===== config.mk =====
export PLATFORM = asap7
export DESIGN_NAME = ram_port_arbiter_flat
export DESIGN_NICKNAME = d
export VERILOG_FILES = /design/src/rtl/ram_port_arbiter_if.sv /design/src/rtl/ram_port_arbiter.sv /design/src/flat_wrapper.sv
export SDC_FILE = /design/constraint.sdc
export NUM_CORES = 1
export LEC_CHECK = 0
export BUFFER_PORTS_ARGS = -buffer_cell BUFx2_ASAP7_75t_R
export CORE_MARGIN = 3
export CORE_UTILIZATION = 40
export CORNER = WC
export DETAILED_ROUTE_END_ITERATION = 8
export GPL_ROUTABILITY_DRIVEN = 1
export GPL_TIMING_DRIVEN = 0
export PLACE_DENSITY = 0.7
export RECOVER_POWER = 100
export SYNTH_ARGS = -nofsm -noshare
export SYNTH_HDL_FRONTEND = slang
export SYNTH_SLANG_ARGS = --single-unit

===== constraint.sdc =====
# times in ps, capacitances in fF
create_clock -name clk -period 590 [get_ports clk]
set_input_delay 29.5 -clock clk [delete_from_list [all_inputs] [get_ports clk]]
set_output_delay 29.5 -clock clk [all_outputs]
set_load 5 [all_outputs]

===== src/rtl/ram_port_arbiter_if.sv =====
// Bus bundle between the CPU/DMA requesters, the RAM port arbiter and the async SRAM.
// The slave modport is the arbiter's view of the bundle; the master modport is the view of the requesters and the SRAM.
interface ram_port_arbiter_if;
    logic [21:0] cpu_addr;
    logic [15:0] cpu_wdata;
    logic [15:0] cpu_rdata;
    logic        cpu_rd;
    logic        cpu_wr;
    logic        cpu_byte_op;
    logic        cpu_wr_inhibit;
    logic        cpu_ack;

    logic [21:0] dma_addr;
    logic [15:0] dma_wdata;
    logic [15:0] dma_rdata;
    logic        dma_rd;
    logic        dma_wr;
    logic        dma_byte_op;
    logic        dma_ack;

    logic [21:0] ram_addr;
    logic [15:0] ram_data_out;
    logic [15:0] ram_data_in;
    logic        ram_rd;
    logic        ram_wr;
    logic        ram_byte_op;
    logic        dma_granted;

    modport slave (
        input  cpu_addr, cpu_wdata, cpu_rd, cpu_wr, cpu_byte_op, cpu_wr_inhibit,
        output cpu_rdata, cpu_ack,
        input  dma_addr, dma_wdata, dma_rd, dma_wr, dma_byte_op,
        output dma_rdata, dma_ack,
        output ram_addr, ram_data_out, ram_rd, ram_wr, ram_byte_op, dma_granted,
        input  ram_data_in
    );

    modport master (
        output cpu_addr, cpu_wdata, cpu_rd, cpu_wr, cpu_byte_op, cpu_wr_inhibit,
        input  cpu_rdata, cpu_ack,
        output dma_addr, dma_wdata, dma_rd, dma_wr, dma_byte_op,
        input  dma_rdata, dma_ack,
        input  ram_addr, ram_data_out, ram_rd, ram_wr, ram_byte_op, dma_granted,
        output ram_data_in
    );
endinterface


===== src/rtl/ram_port_arbiter.sv =====
// Shares one async-SRAM port between the CPU bus and a DMA requester.
// DMA has priority, but a burst limit guarantees that a waiting CPU is served.
//
// state  | meaning
// IDLE   | sample requests, pick the winner, load the access registers
// ACCESS | hold the strobe for WAIT_CYCLES+1 cycles, latch read data on the last cycle
// DONE   | one-cycle ack to the owner, RAM outputs cleared
module ram_port_arbiter #(
    parameter int WAIT_CYCLES   = 1,
    parameter int MAX_DMA_BURST = 4
) (
    input  logic               clk,
    input  logic               reset,
    ram_port_arbiter_if.slave  bus
);
    localparam logic [3:0] WAIT_LOAD = 4'(WAIT_CYCLES);
    localparam logic [3:0] MAX_BURST = 4'(MAX_DMA_BURST);

    typedef enum logic [1:0] {
        IDLE   = 2'd0,
        ACCESS = 2'd1,
        DONE   = 2'd2
    } state_t;

    state_t      state, state_next;
    logic [3:0]  wait_cnt;
    logic [3:0]  burst_cnt;
    logic        owner_dma;
    logic        acc_rd;

    logic        cpu_pend, dma_pend;
    logic        grant_dma, grant_cpu;
    logic        grant_rd, grant_wr, grant_byte;
    logic [21:0] grant_addr;
    logic [15:0] grant_wdata;

    always_ff @(posedge clk or negedge reset) begin
        if (!reset) state <= IDLE;
        else        state <= state_next;
    end

    always_comb begin
        cpu_pend    = bus.cpu_rd | bus.cpu_wr;
        dma_pend    = bus.dma_rd | bus.dma_wr;
        grant_dma   = 1'b0;
        grant_cpu   = 1'b0;
        grant_rd    = 1'b0;
        grant_wr    = 1'b0;
        grant_byte  = 1'b0;
        grant_addr  = '0;
        grant_wdata = '0;
        state_next  = state;

        case (state)
            IDLE: begin
                grant_dma = dma_pend && (!cpu_pend || (burst_cnt < MAX_BURST));
                grant_cpu = cpu_pend && !grant_dma;
                if (grant_dma) begin
                    grant_rd    = bus.dma_rd;
                    grant_wr    = bus.dma_wr & ~bus.dma_rd;
                    grant_byte  = bus.dma_byte_op;
                    grant_addr  = bus.dma_addr;
                    grant_wdata = bus.dma_wdata;
                end else if (grant_cpu) begin
                    // an inhibited write still runs its full access, just without the strobe
                    grant_rd    = bus.cpu_rd;
                    grant_wr    = bus.cpu_wr & ~bus.cpu_rd & ~bus.cpu_wr_inhibit;
                    grant_byte  = bus.cpu_byte_op;
                    grant_addr  = bus.cpu_addr;
                    grant_wdata = bus.cpu_wdata;
                end
                if (grant_dma || grant_cpu) state_next = ACCESS;
            end
            ACCESS: if (wait_cnt == 4'd0) state_next = DONE;
            DONE:   state_next = IDLE;
            default: state_next = IDLE;
        endcase
    end

    always_ff @(posedge clk or negedge reset) begin
        if (!reset) begin
            wait_cnt         <= '0;
            burst_cnt        <= '0;
            owner_dma        <= 1'b0;
            acc_rd           <= 1'b0;
            bus.ram_addr     <= '0;
            bus.ram_data_out <= '0;
            bus.ram_rd       <= 1'b0;
            bus.ram_wr       <= 1'b0;
            bus.ram_byte_op  <= 1'b0;
            bus.cpu_rdata    <= '0;
            bus.dma_rdata    <= '0;
            bus.cpu_ack      <= 1'b0;
            bus.dma_ack      <= 1'b0;
            bus.dma_granted  <= 1'b0;
        end else begin
            bus.cpu_ack <= 1'b0;
            bus.dma_ack <= 1'b0;
            case (state)
                IDLE: begin
                    if (grant_dma || grant_cpu) begin
                        wait_cnt         <= WAIT_LOAD;
                        owner_dma        <= grant_dma;
                        acc_rd           <= grant_rd;
                        bus.ram_addr     <= grant_addr;
                        bus.ram_data_out <= grant_wdata;
                        bus.ram_rd       <= grant_rd;
                        bus.ram_wr       <= grant_wr;
                        bus.ram_byte_op  <= grant_byte;
                        bus.dma_granted  <= grant_dma;
                    end
                    if (grant_dma) begin
                        if (burst_cnt != MAX_BURST) burst_cnt <= burst_cnt + 4'd1;
                    end else if (grant_cpu || !dma_pend) begin
                        burst_cnt <= '0;
                    end
                end
                ACCESS: begin
                    if (wait_cnt != 4'd0) begin
                        wait_cnt <= wait_cnt - 4'd1;
                    end else begin
                        if (acc_rd) begin
                            if (owner_dma) bus.dma_rdata <= bus.ram_data_in;
                            else           bus.cpu_rdata <= bus.ram_data_in;
                        end
                        if (owner_dma) bus.dma_ack <= 1'b1;
                        else           bus.cpu_ack <= 1'b1;
                        bus.ram_addr     <= '0;
                        bus.ram_data_out <= '0;
                        bus.ram_rd       <= 1'b0;
                        bus.ram_wr       <= 1'b0;
                        bus.ram_byte_op  <= 1'b0;
                    end
                end
                DONE: bus.dma_granted <= 1'b0;
                default: ;
            endcase
        end
    end
endmodule


===== src/flat_wrapper.sv =====
// flat-port wrapper written by rule: the top's interface ports become plain ports
module ram_port_arbiter_flat 
#(
    parameter int WAIT_CYCLES   = 1,
    parameter int MAX_DMA_BURST = 4
)
  (clk, reset, bus_cpu_addr, bus_cpu_wdata, bus_cpu_rd, bus_cpu_wr, bus_cpu_byte_op, bus_cpu_wr_inhibit, bus_cpu_rdata, bus_cpu_ack, bus_dma_addr, bus_dma_wdata, bus_dma_rd, bus_dma_wr, bus_dma_byte_op, bus_dma_rdata, bus_dma_ack, bus_ram_addr, bus_ram_data_out, bus_ram_rd, bus_ram_wr, bus_ram_byte_op, bus_dma_granted, bus_ram_data_in);
  ram_port_arbiter_if bus_i ();
  input  logic clk;
  input  logic reset;
  input wire logic [$bits(bus_i.cpu_addr)-1:0] bus_cpu_addr;
  input wire logic [$bits(bus_i.cpu_wdata)-1:0] bus_cpu_wdata;
  input wire logic [$bits(bus_i.cpu_rd)-1:0] bus_cpu_rd;
  input wire logic [$bits(bus_i.cpu_wr)-1:0] bus_cpu_wr;
  input wire logic [$bits(bus_i.cpu_byte_op)-1:0] bus_cpu_byte_op;
  input wire logic [$bits(bus_i.cpu_wr_inhibit)-1:0] bus_cpu_wr_inhibit;
  output wire logic [$bits(bus_i.cpu_rdata)-1:0] bus_cpu_rdata;
  output wire logic [$bits(bus_i.cpu_ack)-1:0] bus_cpu_ack;
  input wire logic [$bits(bus_i.dma_addr)-1:0] bus_dma_addr;
  input wire logic [$bits(bus_i.dma_wdata)-1:0] bus_dma_wdata;
  input wire logic [$bits(bus_i.dma_rd)-1:0] bus_dma_rd;
  input wire logic [$bits(bus_i.dma_wr)-1:0] bus_dma_wr;
  input wire logic [$bits(bus_i.dma_byte_op)-1:0] bus_dma_byte_op;
  output wire logic [$bits(bus_i.dma_rdata)-1:0] bus_dma_rdata;
  output wire logic [$bits(bus_i.dma_ack)-1:0] bus_dma_ack;
  output wire logic [$bits(bus_i.ram_addr)-1:0] bus_ram_addr;
  output wire logic [$bits(bus_i.ram_data_out)-1:0] bus_ram_data_out;
  output wire logic [$bits(bus_i.ram_rd)-1:0] bus_ram_rd;
  output wire logic [$bits(bus_i.ram_wr)-1:0] bus_ram_wr;
  output wire logic [$bits(bus_i.ram_byte_op)-1:0] bus_ram_byte_op;
  output wire logic [$bits(bus_i.dma_granted)-1:0] bus_dma_granted;
  input wire logic [$bits(bus_i.ram_data_in)-1:0] bus_ram_data_in;
  assign bus_i.cpu_addr = bus_cpu_addr;
  assign bus_i.cpu_wdata = bus_cpu_wdata;
  assign bus_i.cpu_rd = bus_cpu_rd;
  assign bus_i.cpu_wr = bus_cpu_wr;
  assign bus_i.cpu_byte_op = bus_cpu_byte_op;
  assign bus_i.cpu_wr_inhibit = bus_cpu_wr_inhibit;
  assign bus_cpu_rdata = bus_i.cpu_rdata;
  assign bus_cpu_ack = bus_i.cpu_ack;
  assign bus_i.dma_addr = bus_dma_addr;
  assign bus_i.dma_wdata = bus_dma_wdata;
  assign bus_i.dma_rd = bus_dma_rd;
  assign bus_i.dma_wr = bus_dma_wr;
  assign bus_i.dma_byte_op = bus_dma_byte_op;
  assign bus_dma_rdata = bus_i.dma_rdata;
  assign bus_dma_ack = bus_i.dma_ack;
  assign bus_ram_addr = bus_i.ram_addr;
  assign bus_ram_data_out = bus_i.ram_data_out;
  assign bus_ram_rd = bus_i.ram_rd;
  assign bus_ram_wr = bus_i.ram_wr;
  assign bus_ram_byte_op = bus_i.ram_byte_op;
  assign bus_dma_granted = bus_i.dma_granted;
  assign bus_i.ram_data_in = bus_ram_data_in;
  ram_port_arbiter #(.WAIT_CYCLES(WAIT_CYCLES), .MAX_DMA_BURST(MAX_DMA_BURST)) u_core (.clk(clk), .reset(reset), .bus(bus_i));
endmodule

Word-level counts from Yosys, hierarchy flattened
Index checks and enable logic that the tools add are counted.
{"block": "word_totals", "register_bits": 88, "inputBits": 101, "wordCells": 102}
{"block": "op_classes", "n_addsub": 2, "n_lt_le_gt_ge": 1, "n_eq_ne": 9, "mux": 42, "bitwise": 10, "n_reduce_logical": 23}
{"operator": "two-way mux 22 bit", "n": 4}
{"operator": "two-way mux 16 bit", "n": 4}
{"operator": "one-hot mux 22 bit (2 select lines)", "n": 1}
{"operator": "one-hot mux 16 bit (2 select lines)", "n": 1}
{"operator": "two-way mux 4 bit", "n": 5}
{"operator": "two-way mux 1 bit", "n": 19}
{"operator": "AND reduction 3 bit", "n": 3}
{"operator": "inequality test 2 x 1 -> 1 bit, second input constant", "n": 4}
{"operator": "one-hot mux 1 bit (2 select lines)", "n": 4}
{"operator": "one-hot mux 4 bit (2 select lines)", "n": 1}
{"operator": "AND reduction 4 bit", "n": 2}
{"operator": "AND reduction 2 bit", "n": 3}
{"operator": "nonzero test 2 bit", "n": 3}
{"operator": "NOT 1 bit", "n": 5}
{"operator": "adder 4 x 1 -> 4 bit, second input constant", "n": 1}
{"operator": "zero test 4 bit", "n": 1}
{"operator": "logical OR 1 bit", "n": 4}
{"operator": "< comparator 4 x 3 -> 1 bit, second input constant", "n": 1}
{"operator": "two-way mux 2 bit", "n": 2}
{"operator": "inequality test 2 bit, second input constant", "n": 2}
{"operator": "inequality test 4 x 3 -> 1 bit, second input constant", "n": 1}
{"operator": "one-hot mux 2 bit (2 select lines)", "n": 1}
{"operator": "nonzero test 4 bit", "n": 1}
{"operator": "subtractor 4 x 1 -> 4 bit, second input constant", "n": 1}
{"operator": "other kinds (7)", "n": 13}

Longest topological paths before layout
Gate-level depths: netlist (run 1).
{"block": "depth", "depth_word": 10, "depth_mapped": 7}

Worst setup path after synthesis (run 1)
OpenSTA, ideal clock, no wires.
{"block": "synth_timing", "path_type": "register to register", "startpoint": "register u_core.state[0]", "endpoint": "register, netlist name u_core.bus.ram_wr", "setup_time_ps": 33.0, "t_arrival_ps": 354.5, "required_time_ps": 557.0, "path_slack_ps": 202.5, "path_stages_with_launch": 8, "n_path_buf": 3, "synth_period_minus_slack_ps": 387.5, "cell_sequence": "DFFASRHQNx1 INVx2 AND3x4 BUFx12f NOR2x2 BUFx6f AO32x1 BUFx3"}
{"block": "synth_between", "elab_chain_len": 5}
{"element": "from (decl)", "line": "ram_port_arbiter.sv:25", "text": "state_t state, state_next;"}
{"element": "from (signal assigned)", "line": "ram_port_arbiter.sv:39", "text": "else state <= state_next;"}
{"element": "zero test 2 bit", "line": "ram_port_arbiter.sv:54, ram_port_arbiter.sv:99"}
{"element": "two-way mux 1 bit", "line": "ram_port_arbiter.sv:54", "text": "case (state)"}
{"element": "logical OR 1 bit", "line": "ram_port_arbiter.sv:101", "text": "if (grant_dma || grant_cpu) begin"}
{"element": "inequality test 2 x 1 -> 1 bit (no line)"}
{"element": "AND reduction 3 bit (no line)"}
Parallel ways exist; a longest one is shown, timed or not.
A chain may end at the register's enable or synchronous reset.

Worst setup path in the final report (run 1)
{"block": "layout_timing", "startpoint": "register u_core.state[0]", "endpoint": "register, netlist name u_core.bus.ram_data_out[7]"}
{"block": "layout_between", "elab_chain_len": 5}
{"element": "zero test 2 bit", "line": "ram_port_arbiter.sv:54, ram_port_arbiter.sv:99"}
{"element": "two-way mux 1 bit", "line": "ram_port_arbiter.sv:54"}
{"element": "logical OR 1 bit", "line": "ram_port_arbiter.sv:101"}
{"element": "inequality test 2 x 1 -> 1 bit (no line)"}
{"element": "AND reduction 3 bit (no line)"}
Parallel ways exist; a longest one is shown, timed or not.

==> impl_metrics.env, run 1 <==
export IMPL_wl_m2_um=607
export IMPL_ir_drop_mv=3.94
export IMPL_synth_xor_area_share_pct=0
export IMPL_layout_common_cells="BUFx2, INVx1, DFFASRHQNx1, TIEHIx1, AO21x1"
export IMPL_post_cts_setup_buffers=0
export IMPL_gp_congestion=0.552
export IMPL_num_rows=43
export IMPL_final_common_cell="BUFx2"
export IMPL_critPathCaptureType="flop"
export IMPL_syn_cell_area_um2=58.7
export IMPL_dieArea_um2=328
export IMPL_start_util_pct=42.0
export IMPL_dpl_hpwl_mm=1.50
export IMPL_track_usage_pct=7.25
export IMPL_firstDrtPassIters=4
export IMPL_maxCapViolCount=0
export IMPL_dr_wl_m4_um=277
export IMPL_p_per_area_nw_per_um2=9260
export IMPL_drive_above_1_share_pct=56.0
export IMPL_diodes=0
export IMPL_yosysWarnings=1
export IMPL_drt_total_wl_mm=2.11
export IMPL_cts_tree="done"
export IMPL_clkPwrFrac_pct=10.4
export IMPL_yosys_area_share_simple_pct=10.6
export IMPL_drc=0
export IMPL_drtIter0Drc=151
export IMPL_synth_comb_area_leader="compound AO/OA/AOI/OAI gates"
export IMPL_cts_buffers=9
export IMPL_cts_buffer_depth=2
export IMPL_clock_latency_ps=98
export IMPL_setup_viol=0
export IMPL_final_min_clock_period_ps=473
export IMPL_synthAdderAreaFrac_pct=0
export IMPL_syn_inst=365
export IMPL_max_freq_mhz=2110
export IMPL_leakage_nw=895
export IMPL_relSlewSlack_pct=13.5
export IMPL_tns_ps=0
export IMPL_port_buffers=176
export IMPL_synth_cell_types=28
export IMPL_worst_hold_path_type="input port to flop"
export IMPL_clock_skew_final_ps=7.93
export IMPL_clk_root_buffer_cell="BUFx4"
export IMPL_ys_seq_elements=88
export IMPL_gr_total_overflow=0
export IMPL_syn_area_per_cell_um2=0.161
export IMPL_swShare_pct=42.0
export IMPL_synth_compound_area_share_pct=21.5
export IMPL_die_w_um=18.1
export IMPL_startpoint_type="flop"
export IMPL_cp_required_ps=683
export IMPL_vias_per_cell=6.29
export IMPL_grt_pass1_vias=5188
export IMPL_critical_path_class="flop to flop"
export IMPL_preCtsSetupSlack_ps=178
export IMPL_synthToLayoutAreaGrowth_pct=58.5
export IMPL_worstPathMaxFanout=10
export IMPL_worst_slack_ps=117
export IMPL_post_drt_wl_per_cell_um=2.28
export IMPL_finalHoldViolCount=0
export IMPL_p_int_uw=498
export IMPL_seq_area_frac_synth_pct=56.9
export IMPL_grt_pass1_wl_mm=2.93
export IMPL_wl_m3_um=961
export IMPL_power_switching_uw=362
export IMPL_finalCritPeriodShare_pct=80.2
export IMPL_drv_slew=0
export IMPL_worstMarginPinSlew_ps=277
export IMPL_seqPwrFrac_pct=29.7
export IMPL_finish_net_count=936
export IMPL_outcome="finished clean"
export IMPL_cts_sinks=88
export IMPL_via_count=5820
export IMPL_fp_dieH_um=18.1
export IMPL_antenna_left=0
export IMPL_grt_max_degree=41
export IMPL_cts_max_level=3
export IMPL_coreArea_um2=140
export IMPL_boundaryPins=177
export IMPL_clkTransAtPathRegs_ps=40
export IMPL_rsz0062_at_grt="no"
export IMPL_power_frac_comb_pct=59.9
export IMPL_design_area_um2=93.0
export IMPL_final_util_pct=66.5
export IMPL_placed_cell_area_um2=78.5
export IMPL_cp_data_arrival_time_ps=566
## kinds of logic after synthesis
logic type	Yosys count
AND/OR/NAND/NOR	62
flip-flops	88
other	1
buffers and inverters	115
AO/OA/AOI/OAI	99
## metal layers
layer | vias to the layer above | share of wire [%] | global-route usage [%]
M1 | 2081 | - | -
M2 | 3036 | 29 | 13.3
M6 | 0 | 0 | 0
M5 | 0 | 12 | 6.04
M4 | 187 | 13 | 3.45
M3 | 516 | 46 | 13.3
M7 | - | 0 | 0
## power groups by stage
stage          Sequential, mW  Combinational [mW]  Clock, mW
2_1_floorplan           0.256               0.352          0
3_3_place_gp            0.259               0.462          0
3_5_place_dp            0.260               0.467          0
4_1_cts                 0.256               0.525     0.0907
5_1_grt                 0.259               0.538     0.0959
6_report                0.256               0.516     0.0898
## path summary, 6_finish.rpt
kind | startpoint | endpoint | slack [ps] | cells past startpoint
min in group asynchronous | reset | u_core.bus.cpu_rdata[5] | 30 | 5
max in group asynchronous | reset | u_core.burst_cnt[3] | 256 | 6
worst min register to register | u_core.acc_rd | u_core.acc_rd | 82 | 1
worst max register to register | u_core.state[0] | u_core.bus.ram_data_out[7] | 117 | 7
worst max-delay path | u_core.state[0] | u_core.bus.ram_data_out[7] | 117 | 7
worst min-delay path | bus_ram_data_in[13] | u_core.bus.cpu_rdata[13] | 6 | 5
## worst max-delay path: stages (launching register included)
cell         delay, ps
DFFASRHQNx1        129
INVx1               57
AND3x4              51
BUFx2               36
NOR2x1              35
BUFx2               57
AO222x2             71
BUFx2               32
## synth_stat cells
master	n	area, µm²
AO21x1	41	3.59
OA21x2	5	0.510
BUFx6f	5	0.729
BUFx12f	1	0.262
OA211x2	2	0.233
NAND2x1	5	0.437
AND2x2	5	0.437
AND2x4	2	0.292
AOI211x1	1	0.175
INVx2	1	0.0583
AO222x2	39	6.82
AND5x2	2	0.583
BUFx2	13	0.948
AND4x2	1	0.117
INVx1	89	3.89
BUFx3	6	0.525
AND3x1	2	0.175
DFFASRHQNx1	88	33.4
OR2x2	2	0.175
OR4x1	2	0.204
AND3x4	1	0.204
NOR2x2	1	0.146
NAND2x2	1	0.146
TIEHIx1	1	0.0437
NOR2x1	33	2.89
AO32x1	4	0.467
OR3x1	5	0.437
OAI21x1	7	0.816
## per-stage QoR
stage | instances | hold slack, ps | power (mW)
4_1_cts | 881 | -29.1 | 0.871
2_1_floorplan | 452 | 1.25 | 0.607
6_report | 926 | 5.99 | 0.861
3_5_place_dp | 716 | 38.9 | 0.727
3_3_place_gp | 714 | 67.9 | 0.721
5_1_grt | 926 | 0.328 | 0.893
## area by class of cell
class,instances,area [µm²]
fill,717,46.8
sequential,88,33.4
timing repair buffer,372,27.1
multi-input combinational,161,18.4
inverter,90,3.94
tie,88,3.85
tap,86,2.51
buffer,25,1.91
clock buffer,12,1.50
clock inverter,4,0.408
## sequential cells by signal, summed over array words and instances, names as in the netlist
register	count
u_core.bus.ram_data_out	16
u_core.state	2
u_core.owner_dma	1
u_core.acc_rd	1
u_core.bus.ram_rd	1
u_core.wait_cnt	4
u_core.bus.cpu_ack	1
u_core.bus.ram_byte_op	1
u_core.bus.dma_ack	1
u_core.bus.dma_granted	1
u_core.bus.ram_wr	1
u_core.bus.cpu_rdata	16
u_core.bus.dma_rdata	16
u_core.burst_cnt	4
u_core.bus.ram_addr	22
## what timing repair did
item,CTS,global route
hold endpoints to repair,121,51
hold buffers,149,45
resized for setup,0,0
Note: power is estimated with default switching activity, not from simulation.
==> inputs of run 2 (changes only) <==
- ABC_AREA: default -> 1
- PLACE_DENSITY: 0.7 -> 0.67
- clock period: 590 -> 478 ps (I/O delays scaled with it)
==> impl_metrics.env, run 2 <==
export IMPL_boundaryPins=177
export IMPL_critical_path_class="flop to flop"
export IMPL_cp_top_family="buffers and inverters"
export IMPL_dpl_hpwl_mm=1.72
export IMPL_syn_inst=568
export IMPL_yosys_area_top_type="DFFASRHQNx1"
export IMPL_synth_top_area_share_pct=44.7
export IMPL_num_fill_cells=1016
export IMPL_holdPathStages=6
export IMPL_wl_m2_um=680
export IMPL_post_drt_wl_per_cell_um=1.94
export IMPL_drv_slew=0
export IMPL_drt_total_wl_mm=2.14
export IMPL_syn_area_per_cell_um2=0.131
export IMPL_drive_above_1_share_pct=39.5
export IMPL_ys_top_cells_by_count="OAI21x1, INVx1, DFFASRHQNx1"
export IMPL_wl_m3_um=935
export IMPL_gp_congestion=0.533
export IMPL_max_freq_mhz=2200
export IMPL_crit_buf_inv=5
export IMPL_ir_drop_mv=3.10
export IMPL_synth_most_common_cell="OAI21x1"
export IMPL_clk_root_buffer_cell="BUFx4"
export IMPL_clkTransAtPathRegs_ps=42
export IMPL_cts_max_level=3
export IMPL_diodes=0
export IMPL_synthToLayoutAreaGrowth_pct=43.1
export IMPL_layout_common_cells="BUFx2, OAI21x1, INVx1, DFFASRHQNx1, TIEHIx1"
export IMPL_ys_flop_type="DFFASRHQNx1"
export IMPL_cts_buffer_depth=2
export IMPL_clock_latency_ps=95
export IMPL_dr_wl_m4_um=272
export IMPL_ys_top_cells_by_area="DFFASRHQNx1, OAI21x1, INVx1, NOR2x1, AND3x1"
export IMPL_worstMarginPinSlew_ps=200
export IMPL_outcome="finished clean"
export IMPL_worst_hold_path_type="input port to flop"
export IMPL_startpoint_type="flop"
export IMPL_maxCapViolCount=0
export IMPL_synth_async_reset_ratio_pct=100
export IMPL_cp_data_arrival_time_ps=523
export IMPL_clock_skew_final_ps=6.93
export IMPL_leakage_nw=1040
export IMPL_regMostFlops="u_core.bus.ram_addr"
export IMPL_firstDrtPassIters=3
export IMPL_track_usage_pct=6.64
export IMPL_dieArea_um2=387
export IMPL_die_w_um=19.7
export IMPL_coreArea_um2=180
export IMPL_cp_required_ps=545
export IMPL_worstPathMaxFanout=10
export IMPL_drc=0
export IMPL_grt_max_degree=28
export IMPL_preCtsSetupSlack_ps=50.9
export IMPL_critPathCaptureType="flop"
export IMPL_total_power_mw=1.18
export IMPL_tns_ps=0
export IMPL_ys_seq_elements=88
export IMPL_placed_cell_area_um2=95.1
export IMPL_cts_buffers=9
export IMPL_slowest_stage="DFFASRHQNx1"
export IMPL_relSlewSlack_pct=37.6
export IMPL_yosysWarnings=1
export IMPL_setup_viol=0
export IMPL_largest_reg_flops=22
export IMPL_grt_pass1_vias=6029
export IMPL_crit_cells=9
export IMPL_start_util_pct=41.5
export IMPL_whs_ps=3.05
export IMPL_max_stage_delay_ps=109
export IMPL_path_cells="NAND2x1 -> AO21x1 -> BUFx3 -> INVx2 -> BUFx3 -> OAI21x1 -> BUFx2 -> OAI21x1 -> BUFx2"
export IMPL_vias_per_cell=5.70
export IMPL_cts_tree="done"
export IMPL_seq_area_frac_synth_pct=44.7
export IMPL_p_per_area_nw_per_um2=11000
export IMPL_synth_cell_types=26
export IMPL_final_min_clock_period_ps=456
export IMPL_finalCritPeriodShare_pct=95.3
export IMPL_cts_sinks=88
export IMPL_reg2reg_depth=9
export IMPL_antenna_left=0
export IMPL_port_buffers=176
export IMPL_finish_net_count=1099
export IMPL_final_common_cell="BUFx2"
export IMPL_syn_cell_area_um2=74.7
export IMPL_worst_slack_ps=22.5
export IMPL_gr_total_overflow=0
export IMPL_num_rows=49
export IMPL_grt_pass1_wl_mm=3.23
export IMPL_design_area_um2=107
export IMPL_drtIter0Drc=103
export IMPL_fp_dieH_um=19.7
export IMPL_via_count=6267
export IMPL_rsz0062_at_grt="no"
export IMPL_finalHoldViolCount=0
## run 2: cell count changes in the layout (fill, tap and decap cells not counted), sizes merged, moves of 5 or more
cell | previous run | this run
AND3 | 3 | 42
AO21 | 41 | 5
AO222 | 39 | 0
BUF | 409 | 376
INV | 94 | 158
NAND2 | 6 | 22
NAND3 | 0 | 5
NOR2 | 34 | 47
OA21 | 5 | 0
OAI21 | 7 | 154
## run 2: layout make-up
| class | instances | area (µm²) | area share, % |
|---|---|---|---|
| Clock buffer | 12 | 1.47 | 1.38 |
| Inverter | 155 | 6.87 | 6.43 |
| Multi-Input combinational cell | 292 | 31.1 | 29.1 |
| Tie cell | 88 | 3.85 | 3.60 |
| Tap cell | 98 | 2.86 | 2.67 |
| Timing Repair Buffer | 332 | 24.2 | 22.7 |
| Clock inverter | 3 | 0.292 | 0.273 |
| Sequential cell | 88 | 33.4 | 31.2 |
| Buffer | 32 | 2.81 | 2.63 |
## run 2: through the flow
stage / util, % / instances
after floorplan: - / 655
final: 59.4 / 1100
after global placement: 52.3 / 929
after global routing: 59.4 / 1100
after CTS: 59.8 / 1094
after detailed placement: 52.9 / 932
## run 2: report_power, final
part	internal (mW)	total, mW	switching [mW]
Clock	0.0474	0.106	0.0585
Sequential	0.280	0.323	0.0422
Combinational	0.273	0.750	0.476
## run 2: final timing paths
path	start	endpoint	slack (ps)
min in group asynchronous	reset	u_core.bus.dma_rdata[14]	6
min reg2reg	u_core.bus.ram_data_out[12]	u_core.bus.ram_data_out[12]	80
min	bus_cpu_wdata[14]	u_core.bus.ram_data_out[14]	3
max reg2reg	u_core.state[1]	u_core.bus.ram_addr[3]	22
max	u_core.state[1]	u_core.bus.ram_addr[3]	22
max in group asynchronous	reset	u_core.bus.ram_addr[15]	178
## run 2: cells by family (layout without fill, tap and decap cells)
family / count (synthesis) / after routing / synth area share, %
buf+inv: 187 / 534 / 13.1
flops: 88 / 88 / 44.7
other cells: 1 / 88 / 0.0586
xor+xnor: 2 / 2 / 0.430
simple gates: 127 / 127 / 16.4
compound gates: 163 / 163 / 25.3
## run 2: worst min-delay path, delay by kind of cell
kind	cells	cell delay [ps]
buf+inv	3	61
compound gates	2	27
simple gates	1	16
## run 2: timing repair
action | in CTS | in global routing
resized for setup | 0 | 0
hold buffers | 147 | 2
setup endpoints to repair | 0 | 18
endpoints found under the hold margin | 111 | 2
setup buffers | 0 | 4
## run 2: per-layer routing
| layer | part of all wire (%) | track usage (%) |
|---|---|---|
| M2 | 32 | 12.1 |
| M3 | 44 | 12.3 |
| M4 | 13 | 3.81 |
| M5 | 12 | 4.73 |
| M6 | 0 | 0 |
| M7 | 0 | 0 |
==> inputs of run 3 (changes only) <==
- PLACE_DENSITY: 0.67 -> default
- PLACE_DENSITY_LB_ADDON: default -> 0.15
==> impl_metrics.env, run 3 (synthesis gave the netlist of run 2 again) <==
export IMPL_post_drt_wl_per_cell_um=2.01
export IMPL_worstMarginPinSlew_ps=226
export IMPL_stdcell_count=1084
export IMPL_num_rows=49
export IMPL_boundaryPins=177
export IMPL_finish_net_count=1082
export IMPL_final_min_clock_period_ps=461
export IMPL_whs_ps=3.42
export IMPL_diodes=0
export IMPL_slowest_stage="DFFASRHQNx1"
export IMPL_clkTransAtPathRegs_ps=43
export IMPL_clkPwrFrac_pct=9.6
export IMPL_relSlewSlack_pct=29.3
export IMPL_swShare_pct=49.3
export IMPL_vias_per_cell=5.79
export IMPL_r2r_slack_ps=17
export IMPL_port_buffers=176
export IMPL_startpoint_type="flop"
export IMPL_ir_drop_mv=3.31
export IMPL_finalCritPeriodShare_pct=96.5
export IMPL_p_int_uw=591
export IMPL_wl_m2_um=741
export IMPL_outcome="finished clean"
export IMPL_multi_input_area_um2=31.2
export IMPL_coreArea_um2=180
export IMPL_design_area_um2=106
export IMPL_path_cells="BUFx2 -> INVx2 -> NOR2x2 -> INVx4 -> NOR2x1 -> NAND2x2 -> OR2x4 -> BUFx12f -> BUFx6f -> OAI21x1"
export IMPL_drive_above_1_share_pct=38.6
export IMPL_cp_top_family="simple AND/OR/NAND/NOR gates"
export IMPL_clock_latency_ps=95
export IMPL_total_power_mw=1.17
export IMPL_gr_total_overflow=0
export IMPL_p_per_area_nw_per_um2=11000
export IMPL_dpl_hpwl_mm=1.73
export IMPL_worst_slack_ps=16.9
export IMPL_start_util_pct=41.5
export IMPL_drt_total_wl_mm=2.18
export IMPL_crit_cells=10
export IMPL_rsz0062_at_grt="no"
export IMPL_worstSetupEndpoint="u_core.bus.dma_rdata[15]"
export IMPL_critical_path_class="flop to flop"
export IMPL_clock_skew_final_ps=7.08
export IMPL_seqCellArea_um2=33.4
export IMPL_fp_dieH_um=19.7
export IMPL_drc=0
export IMPL_power_frac_comb_pct=62.8
export IMPL_preCtsSetupSlack_ps=50.6
export IMPL_via_count=6276
export IMPL_maxCapViolCount=0
export IMPL_critPathCaptureType="flop"
export IMPL_postCtsResizedCells=0
export IMPL_gp_congestion=0.537
export IMPL_largest_reg_flops=22
export IMPL_cts_max_level=3
export IMPL_layout_common_cells="BUFx2, OAI21x1, INVx1, DFFASRHQNx1, TIEHIx1"
export IMPL_grt_pass1_wl_mm=3.30
export IMPL_drtIter0Drc=96
export IMPL_final_util_pct=58.8
export IMPL_timing_rr_start="u_core.state[1]"
export IMPL_grt_pass1_vias=6036
export IMPL_reg2reg_depth=10
export IMPL_setup_viol=0
export IMPL_worstPathMaxFanout=10
export IMPL_finalHoldViolCount=0
export IMPL_dieArea_um2=387
export IMPL_clk_root_buffer_cell="BUFx4"
export IMPL_cp_required_ps=544
export IMPL_cts_buffers=9
export IMPL_cp_data_arrival_time_ps=527
export IMPL_power_switching_uw=576
export IMPL_worst_hold_path_type="input port to flop"
export IMPL_max_freq_mhz=2170
export IMPL_wl_m3_um=963
export IMPL_cp_startpoint="u_core.state[1]"
export IMPL_grt_max_degree=32
export IMPL_cts_sinks=88
export IMPL_drv_slew=0
export IMPL_cts_tree="done"
export IMPL_die_w_um=19.7
export IMPL_max_stage_delay_ps=111
export IMPL_num_fill_cells=1045
export IMPL_firstDrtPassIters=4
export IMPL_track_usage_pct=6.81
export IMPL_antenna_left=0
export IMPL_dr_wl_m4_um=282
export IMPL_synthToLayoutAreaGrowth_pct=41.7
export IMPL_regMostFlops="u_core.bus.ram_addr"
export IMPL_timing_rr_end="u_core.bus.dma_rdata[15]"
export IMPL_post_place_cells=931
export IMPL_leakage_nw=1020
export IMPL_crit_buf_inv=5
export IMPL_seqPwrFrac_pct=27.6
export IMPL_final_common_cell="BUFx2"
export IMPL_cts_buffer_depth=2
export IMPL_tns_ps=0
export IMPL_placed_cell_area_um2=94.8
[run 3: worst reg2reg max path, delay by kind of cell (launching register included)]
family,cells,stage delay (ps)
buffers and inverters,5,144
flip-flops,1,111
AND/OR/NAND/NOR,4,155
AO/OA/AOI/OAI,1,23
[run 3: how the worst min path moves through the flow]
stage               slack (ps)  cells past startpoint                         end                from
global placement            63                      3     u_core.bus.dma_rdata[5]  bus_ram_data_in[5]
detailed placement          55                      1    u_core.bus.dma_rdata[14]               reset
floorplan                   -4                      0               u_core.acc_rd               reset
finish                       3                      6      u_core.bus.ram_addr[6]     bus_cpu_addr[6]
global route               0.5                      6  u_core.bus.ram_data_out[2]    bus_cpu_wdata[2]
CTS                       0.06                      6  u_core.bus.ram_data_out[2]    bus_cpu_wdata[2]
[run 3: final cells by class]
| class | count | area share [%] |
|---|---|---|
| sequential | 88 | 31.5 |
| multi-input combinational | 292 | 29.5 |
| timing repair buffer | 315 | 21.7 |
| inverter | 155 | 6.49 |
| tie | 88 | 3.64 |
| tap | 98 | 2.70 |
| buffer | 32 | 2.56 |
| clock buffer | 13 | 1.56 |
| clock inverter | 3 | 0.248 |
[run 3: power by group through the flow]
stage          combinational, mW  clock (mW)  sequential (mW)
5_1_grt                    0.775       0.120            0.327
3_3_place_gp               0.689           0            0.329
3_5_place_dp               0.697           0            0.329
6_report                   0.733       0.112            0.322
4_1_cts                    0.745       0.114            0.324
2_1_floorplan              0.541           0            0.324
[run 3: layer usage]
metal  GRT usage [%]  vias up  part of all wire, %
M7                 0        -                    0
M6                 0        0                    0
M5              3.81        0                  8.9
M4              3.83      119                   13
M3              12.5      348                   44
M2              13.5     3338                   34
M1                 -     2471                    -
[run 3: timing repair]
item / CTS / global route
setup endpoints to repair: 0 / 5
hold buffers: 130 / 4
hold endpoints to repair: 105 / 4
setup buffers: 0 / 3
